## src/rtl/prio_encoder_rr_if.sv

```systemverilog
// Request/result bundle for prio_encoder_rr: request side and encoded-index side, each valid/ready.
interface prio_encoder_rr_if #(
  parameter int N = 16
);
  localparam int IW = $clog2(N);

  logic [N-1:0]  req_in;
  logic          mode;
  logic          in_valid;
  logic          in_ready;
  logic [IW-1:0] idx_out;
  logic          none_out;
  logic          out_valid;
  logic          out_ready;

  modport master (
    output req_in, mode, in_valid, out_ready,
    input  in_ready, idx_out, none_out, out_valid
  );

  modport slave (
    input  req_in, mode, in_valid, out_ready,
    output in_ready, idx_out, none_out, out_valid
  );
endinterface

```

## src/rtl/prio_encoder_rr.sv

```systemverilog
// Registered N-to-log2(N) priority encoder, fixed (highest index) or round-robin; latency 1 cycle,
// single output register, in_ready = !out_valid || out_ready. Macro ONEHOT_CHECK_EN adds multi_hot_out.
module prio_encoder_rr #(
  parameter int N = 16
) (
  input  logic clk,
  input  logic rst_n,
  prio_encoder_rr_if.slave bus
`ifdef ONEHOT_CHECK_EN
  ,
  output logic multi_hot_out
`endif
);
  localparam int IW = $clog2(N);

  logic [IW-1:0] ptr;
  logic [IW-1:0] fix_idx;
  logic [IW-1:0] rr_idx;
  logic [IW-1:0] win_idx;
  logic [IW-1:0] ptr_nxt;
  logic          any_req;
  logic          rr_found;
  logic          accept;
  logic [IW-1:0] idx_q;
  logic          none_q;
  logic          valid_q;

  assign any_req     = |bus.req_in;
  assign bus.in_ready = !valid_q || bus.out_ready;
  assign accept      = bus.in_valid && bus.in_ready;

  // Highest set bit wins in fixed mode: later iterations overwrite earlier ones.
  always_comb begin
    fix_idx = '0;
    for (int i = 0; i < N; i++) begin
      if (bus.req_in[i]) fix_idx = IW'(i);
    end
  end

  // Scan from ptr upward, wrapping at N (N need not be a power of two).
  always_comb begin
    int j;
    rr_idx   = '0;
    rr_found = 1'b0;
    j        = 0;
    for (int k = 0; k < N; k++) begin
      j = int'(ptr) + k;
      if (j >= N) j = j - N;
      if (!rr_found && bus.req_in[j]) begin
        rr_idx   = IW'(j);
        rr_found = 1'b1;
      end
    end
  end

  always_comb begin
    win_idx = '0;
    if (any_req) win_idx = bus.mode ? rr_idx : fix_idx;
    ptr_nxt = (win_idx == IW'(N - 1)) ? '0 : win_idx + 1'b1;
  end

  always_ff @(posedge clk or negedge rst_n) begin
    if (!rst_n) begin
      valid_q <= 1'b0;
      idx_q   <= '0;
      none_q  <= 1'b0;
      ptr     <= '0;
    end else begin
      if (accept) begin
        valid_q <= 1'b1;
        idx_q   <= win_idx;
        none_q  <= !any_req;
        if (bus.mode && any_req) ptr <= ptr_nxt;
      end else if (bus.out_ready) begin
        valid_q <= 1'b0;
      end
    end
  end

`ifdef ONEHOT_CHECK_EN
  always_ff @(posedge clk or negedge rst_n) begin
    if (!rst_n) begin
      multi_hot_out <= 1'b0;
    end else if (accept) begin
      multi_hot_out <= |(bus.req_in & (bus.req_in - 1'b1));
    end
  end
`endif

  assign bus.idx_out   = idx_q;
  assign bus.none_out  = none_q;
  assign bus.out_valid = valid_q;
endmodule

```

## src/flat_wrapper.sv

```systemverilog
// flat-port wrapper written by rule: the top's interface ports become plain ports
module prio_encoder_rr_flat 
#(
  parameter int N = 16
)
  (clk, rst_n, bus_req_in, bus_mode, bus_in_valid, bus_out_ready, bus_in_ready, bus_idx_out, bus_none_out, bus_out_valid);
  prio_encoder_rr_if #(.N(N)) bus_i ();
  input  logic clk;
  input  logic rst_n;
  input wire logic [$bits(bus_i.req_in)-1:0] bus_req_in;
  input wire logic [$bits(bus_i.mode)-1:0] bus_mode;
  input wire logic [$bits(bus_i.in_valid)-1:0] bus_in_valid;
  input wire logic [$bits(bus_i.out_ready)-1:0] bus_out_ready;
  output wire logic [$bits(bus_i.in_ready)-1:0] bus_in_ready;
  output wire logic [$bits(bus_i.idx_out)-1:0] bus_idx_out;
  output wire logic [$bits(bus_i.none_out)-1:0] bus_none_out;
  output wire logic [$bits(bus_i.out_valid)-1:0] bus_out_valid;
  assign bus_i.req_in = bus_req_in;
  assign bus_i.mode = bus_mode;
  assign bus_i.in_valid = bus_in_valid;
  assign bus_i.out_ready = bus_out_ready;
  assign bus_in_ready = bus_i.in_ready;
  assign bus_idx_out = bus_i.idx_out;
  assign bus_none_out = bus_i.none_out;
  assign bus_out_valid = bus_i.out_valid;
  prio_encoder_rr #(.N(N)) u_core (.clk(clk), .rst_n(rst_n), .bus(bus_i));
endmodule
```

## config.mk

```make
export PLATFORM = ihp-sg13g2
export DESIGN_NAME = prio_encoder_rr_flat
export DESIGN_NICKNAME = d
export VERILOG_FILES = /design/src/rtl/prio_encoder_rr_if.sv /design/src/rtl/prio_encoder_rr.sv /design/src/flat_wrapper.sv
export SDC_FILE = /design/constraint.sdc
export NUM_CORES = 1
export LEC_CHECK = 0
export BUFFER_PORTS_ARGS = -buffer_cell sg13g2_buf_2
export CORE_MARGIN = 17
export CORE_UTILIZATION = 58
export CTS_BUF_LIST = sg13g2_buf_8
export CTS_CLUSTER_SIZE = 8
export DETAILED_ROUTE_END_ITERATION = 10
export PLACE_DENSITY = 0.8
export SYNTH_ARGS = -nofsm -noshare
export SYNTH_HDL_FRONTEND = slang
export SYNTH_SLANG_ARGS = --single-unit
```

## constraint.sdc

```tcl
create_clock -name clk -period 2.05 [get_ports clk]
set_input_delay 0.1025 -clock clk [delete_from_list [all_inputs] [get_ports clk]]
set_output_delay 0.1025 -clock clk [all_outputs]
set_load 0.005 [all_outputs]
```

==> qor.yml, run 1 <==
detailed_routing:
  drtIter0Drc: 538
  antenna_left: 0
  viasPerCell: 7.16
  dr_total_vias: 4188
  wl_per_cell_um: 28.8
  drc: 0
  dr.pass1.iters: 5
  drt-total-wl_mm: 16.9
floorplan:
  rows: 24
  start_util: 0.607
  ios: 28
  die_h_um: 129
  die_w_um: 129
  dieArea_um2: 16500
  core_area_um2: 8530
  nWellTaps: 0
sta:
  hold_violations: 0
  tightest_slew_ns: 0.427
  layout_setup_ws_ns: -0.283
  fmaxAchievable_mhz: 429
  fin_skew_ns: 0.00337
  setup_viol: 8
  min_period_ns: 2.33
  holdWs_ns: 0.166
  rsz0062_at_grt: "yes"
  drv_fanout: 0
  finalMaxSlewViolations: 0
  relSlewSlack: 0.830
  finalCritPeriodShare: 1.14
clock_tree:
  clock_latency_ns: 0.13
  cts_buffers: 3
  cts_sinks: 10
  clk_pin_slew_ns: 0.03
  root_buffer: "buf_8"
  cts_tree: "built"
  htree_num_levels: 1
  cts_buffer_depth: 2
synthesis:
  seq_area_frac_synth: 0.0946
  ys_types: 38
  synthCells: 397
  syn_area_um2: 5180
  yosys.area.top_type: "mux4_1"
  synth_warnings: 1
  synth_area_leaders: "mux4_1 14%, mux2_1 13%, dfrbpq_1 9.5%"
  synth_nets: 418
  synth_top_area_frac: 0.140
  yosys_register_bits: 10
  yosys_most_used_dff: "dfrbpq_1"
  avgSynthCellArea_um2: 13.0
placement:
  hpwl_mm: 12.7
  place_ws_ns: -0.265
  place_congestion: 0.516
  port_buffers: 27
  dp_cells: 559
worst_setup_path:
  cp.arrival_ns: 2.34
  rr_startpoint: "u_core.ptr[0]"
  critPathBufInv: 3
  cpLargestDelayFamily: "simple AND/OR/NAND/NOR gates"
  crit_slowest_cell: "dfrbpq_2"
  cp.required_ns: 2.05
  startpoint: "u_core.ptr[0]"
  cp-end-kind: "flop"
  critPathKind: "flop to flop"
  worst-path-max-fanout: 8
  cpPeakStageDelay_ns: 0.25
  path_cells: "buf_8 -> mux2_1 -> buf_1 -> mux4_1 -> nor3_2 -> a21oi_2 -> or4_1 -> buf_8 -> nor4_2 -> o21ai_1 -> a221oi_1 -> nor2_2 -> or4_1 -> nand3_1"
  startpoint_type: "flop"
finish:
  regArea_um2: 494
  num_antenna_cells: 0
  synthToLayoutAreaGrowth_pct: 32.3
  drive_above_1_share: 0.166
  final_nets: 607
  fin_cells: 585
  post-route-util: 0.803
  nFillCells: 297
  multiInputGateArea_um2: 4200
run_status:
  violations: "setup timing"
  status: "finished with violations"
global_route:
  grt_pass1_vias: 3842
  grt_overflow: 0
  grt_usage: 0.136
  grt_pass1_wl_mm: 25.3
  antenna_found_initial: 0
  grt_max_degree: 9
hold_path:
  hp-class: "input pin to flop"
  min_from: "bus_in_valid"
flow_run:
  cap_violations: 0
==> cells in the mapped netlist, types with 2 or more instances <==
library cell and count:
nor4_2 3, mux2_1 36, a22oi_1 11, nand3_1 11, mux4_1 19, xnor2_1 9
a221oi_1 11, or3_1 2, buf_2 9, nor2b_1 14, nor3_2 2, nand4_1 6
xor2_1 2, or4_1 5, inv_1 17, or2_1 7, buf_4 6, a21o_1 10
nand2b_1 10, nand2_1 30, nor4_1 12, and2_1 14, buf_8 5, dfrbpq_1 10
o21ai_1 28, nand3b_1 9, and3_1 5, buf_1 19, nor3_1 16, nor2_1 31
a21oi_1 21
==> final timing paths <==
path / to / slack (ns) / cells past startpoint
hold / removal: u_core.bus.out_valid / 0.17 / 2
min in group asynchronous: u_core.bus.idx_out[2] / 0.18 / 1
max in group asynchronous: u_core.ptr[1] / 1.59 / 2
hold reg to reg: u_core.bus.idx_out[2] / 0.28 / 2
setup reg to reg: u_core.ptr[2] / -0.28 / 14
setup / recovery: u_core.ptr[2] / -0.28 / 14
==> worst register-to-register path, stage by stage, from the launching register on <==
cell,delay [ns]
dfrbpq_2,0.25
buf_8,0.11
mux2_1,0.19
buf_1,0.08
mux4_1,0.25
nor3_2,0.15
a21oi_2,0.05
or4_1,0.23
buf_8,0.10
nor4_2,0.12
o21ai_1,0.12
a221oi_1,0.19
nor2_2,0.12
or4_1,0.18
nand3_1,0.05
==> stage by stage <==
step / setup TNS, ns / cell area [µm²]
CTS: -0.829 / 6770
global route: -2.70 / 6850
finish: -1.74 / 6850
floorplan: -0.0249 / 5230
global placement: -0.854 / 6440
detailed placement: -1.44 / 6440
==> routing by layer <==
layer | wire, µm | share of wire | GRT usage | vias to the layer above
Metal4 | 3180 | 0.19 | 0.0283 | 4
Metal3 | 6510 | 0.39 | 0.184 | 461
Metal5 | 20 | 0.0012 | 0 | -
Metal1 | - | - | - | 1868
Metal2 | 7150 | 0.42 | 0.357 | 1855
==> layout make-up <==
type                       count  share of cell area
clock buffer                   3              0.0103
clock inverter                 1            0.000794
inverter                      18              0.0148
multi-input combinational    329               0.612
sequential                    10              0.0720
timing repair buffer         224               0.290
==> cell families (layout without fill, tap and decap cells) <==
family | after synthesis | count (layout) | synth area share
muxes | 55 | 55 | 0.266
and+or+nand+nor | 181 | 181 | 0.332
AOI/OAI and AO/OA | 82 | 82 | 0.167
buffers and inverters | 58 | 246 | 0.110
DFF | 10 | 10 | 0.0946
xor gates and xnor gates | 11 | 11 | 0.0308
==> sequential cells by signal (all words and copies together), names as in the netlist <==
name and flops:
u_core.bus.idx_out 4, u_core.bus.none_out 1, u_core.bus.out_valid 1, u_core.ptr 4
==> layout by cell type (no fill, tap or decap), types with 8 or more instances in the layout <==
| cell | n |
|---|---|
| buf_1 | 157 |
| buf_2 | 45 |
| mux2_1 | 33 |
| nand2_1 | 30 |
| nor2_1 | 29 |
| o21ai_1 | 28 |
| a21oi_1 | 19 |
| mux4_1 | 19 |
| inv_1 | 17 |
| buf_8 | 16 |
| nor3_1 | 14 |
| and2_1 | 13 |
| nor2b_1 | 13 |
| nand3_1 | 11 |
| a22oi_1 | 11 |
| a221oi_1 | 11 |
| nand2b_1 | 10 |
| a21o_1 | 10 |
| nor4_1 | 9 |
| xnor2_1 | 9 |
| nand3b_1 | 9 |
| buf_4 | 9 |
| dfrbpq_1 | 8 |
==> repair_timing <==
item                       CTS  global route
pin swaps                   26            12
setup buffers               18             8
hold buffers                 0             0
setup endpoints to repair    8             8
gates resized for setup     24             6
Power of run 1 is left out: the tool's default activity adds up to more than one toggle a clock period on the data nets, which glitch-free logic cannot reach.
==> run 2, diff against run 1 <==
CELL_PAD_IN_SITES_DETAIL_PLACEMENT = 1   (was unset)
CELL_PAD_IN_SITES_GLOBAL_PLACEMENT = 1   (was unset)
CORE_UTILIZATION = 44   (was 58)
CTS_BUF_LIST = sg13g2_buf_8 sg13g2_buf_16   (was sg13g2_buf_8)
PLACE_DENSITY = unset   (was 0.8)
PLACE_DENSITY_LB_ADDON = 0.1   (was unset)
==> run 2 against run 1 <==
  * The flow still finishes with violations (setup timing)
  * First-iteration DRC count is 38% lower
  * Cell count is 1.7% higher
  * Register-to-register slack worse by 0.09 ns
  * Critical endpoint is now u_core.ptr[1]
  * Largest cell class unchanged
  * Highest routed layer unchanged
==> qor.yml, run 2 (synthesized netlist as in run 1, its figures left out) <==
sta:
  finalMaxSlewViolations: 0
  relSlewSlack: 0.870
  layout_setup_ws_ns: -0.374
  rsz0062_at_grt: "yes"
  hold_violations: 0
  drv_fanout: 0
  fmaxAchievable_mhz: 413
  holdWs_ns: 0.150
  setup_viol: 8
  finalCritPeriodShare: 1.18
  min_period_ns: 2.42
  fin_skew_ns: 0.000958
  tightest_slew_ns: 0.326
floorplan:
  ios: 28
  nWellTaps: 0
  die_w_um: 143
  rows: 28
  dieArea_um2: 20300
  start_util: 0.453
  core_area_um2: 11400
  die_h_um: 143
finish:
  drive_above_1_share: 0.171
  postLayoutCellArea_um2: 6880
  final_common_cell: "buf_1"
  layout_common_cells: "163 x buf_1, 54 x buf_2, 31 x mux2_1"
  num_antenna_cells: 0
  nFillCells: 895
  fin_cells: 595
  final_nets: 617
  synthToLayoutAreaGrowth_pct: 32.9
worst_setup_path:
  cp.arrival_ns: 2.42
  cp.required_ns: 2.04
  startpoint_type: "flop"
  critPathKind: "flop to flop"
  worst-path-max-fanout: 7
  cp-end-kind: "flop"
detailed_routing:
  dr_total_vias: 3897
  drt-total-wl_mm: 17.6
  antenna_left: 0
  drtIter0Drc: 335
  viasPerCell: 6.55
  wl_per_cell_um: 29.6
  dr.pass1.iters: 4
  drc: 0
placement:
  dp_cells: 564
  dpl-instance-area_um2: 6460
  port_buffers: 27
  hpwl_mm: 14.2
  place_congestion: 0.522
global_route:
  grt_pass1_wl_mm: 25.7
  busiest_layer: "Metal2"
  grt_overflow: 0
  antenna_found_initial: 0
  use_metal4: 0.00664
  metal2_usage: 0.284
  grt_max_degree: 9
  grt_pass1_vias: 3870
  gr-usage-metal3: 0.167
  grt_usage: 0.111
clock_tree:
  clk_pin_slew_ns: 0.03
  cts_tree: "built"
  ctsHoldBuffers: 0
  clock_latency_ns: 0.12
  root_buffer: "buf_8"
  cts_buffer_depth: 2
  cts_buffers: 3
  htree_num_levels: 1
  cts_sinks: 10
run_status:
  status: "finished with violations"
  violations: "setup timing"
flow_run:
  cap_violations: 0
hold_path:
  hp-class: "input pin to flop"
[run 2: changes by cell type in the layout (fill, tap and decap cells not counted), moves of 2 or more]
cell,change
mux2_1,-2
buf_2,+9
buf_1,+6
buf_8,-2
buf_4,-3
mux2_2,+2
[run 2: layout make-up]
type | count | area, µm² | share of cell area
inverters | 18 | 102 | 0.0148
flip-flops and latches | 10 | 494 | 0.0717
clock inverters | 1 | 5.44 | 0.000791
repair buffers | 234 | 2020 | 0.293
clock buffers | 3 | 70.8 | 0.0103
multi-input cells | 329 | 4190 | 0.609
[run 2: final timing paths]
check / slack [ns] / end / cells after the start / startpoint
setup / recovery: -0.37 / u_core.ptr[1] / 14 / u_core.ptr[0]
hold / removal: 0.15 / u_core.bus.out_valid / 2 / bus_in_valid
setup reg to reg: -0.37 / u_core.ptr[1] / 14 / u_core.ptr[0]
hold reg to reg: 0.28 / u_core.bus.idx_out[1] / 2 / u_core.bus.idx_out[1]
max in group asynchronous: 1.60 / u_core.ptr[1] / 2 / rst_n
min in group asynchronous: 0.17 / u_core.bus.idx_out[3] / 1 / rst_n
[run 2: what timing repair did]
action	4_1_cts	5_1_grt
gates cloned	0	0
pin swaps	16	19
resized for setup	13	15
setup buffers	7	21
endpoints found under the setup margin	8	8
endpoints found under the hold margin	0	0
[run 2: critical path, cell delays in order, from the launching register on]
cell and delay [ns]:
dfrbpq_2 0.25, buf_1 0.10, buf_1 0.14, mux4_1 0.29
a21o_1 0.15, a221oi_1 0.24, nand3b_1 0.16, buf_2 0.13
nor3_2 0.09, a221oi_1 0.12, a221oi_1 0.22, nor2_2 0.12
buf_1 0.09, xnor2_1 0.09, o21ai_1 0.09
[run 2: stage by stage]
stage               TNS (ns)  utilization  setup slack (ns)
floorplan            -0.0249            -           -0.0212
global placement       -1.18        0.566            -0.218
detailed placement     -1.50        0.566            -0.247
CTS                    -1.38        0.583            -0.260
global route           -3.07        0.602            -0.458
finish                 -2.36        0.602            -0.374
[run 2: metal layers]
metal	vias up	routed length [µm]
Metal5	-	12
Metal4	2	1120
Metal3	158	7230
Metal2	1850	9220
Metal1	1887	-
Power of run 2 is left out for the same reason.
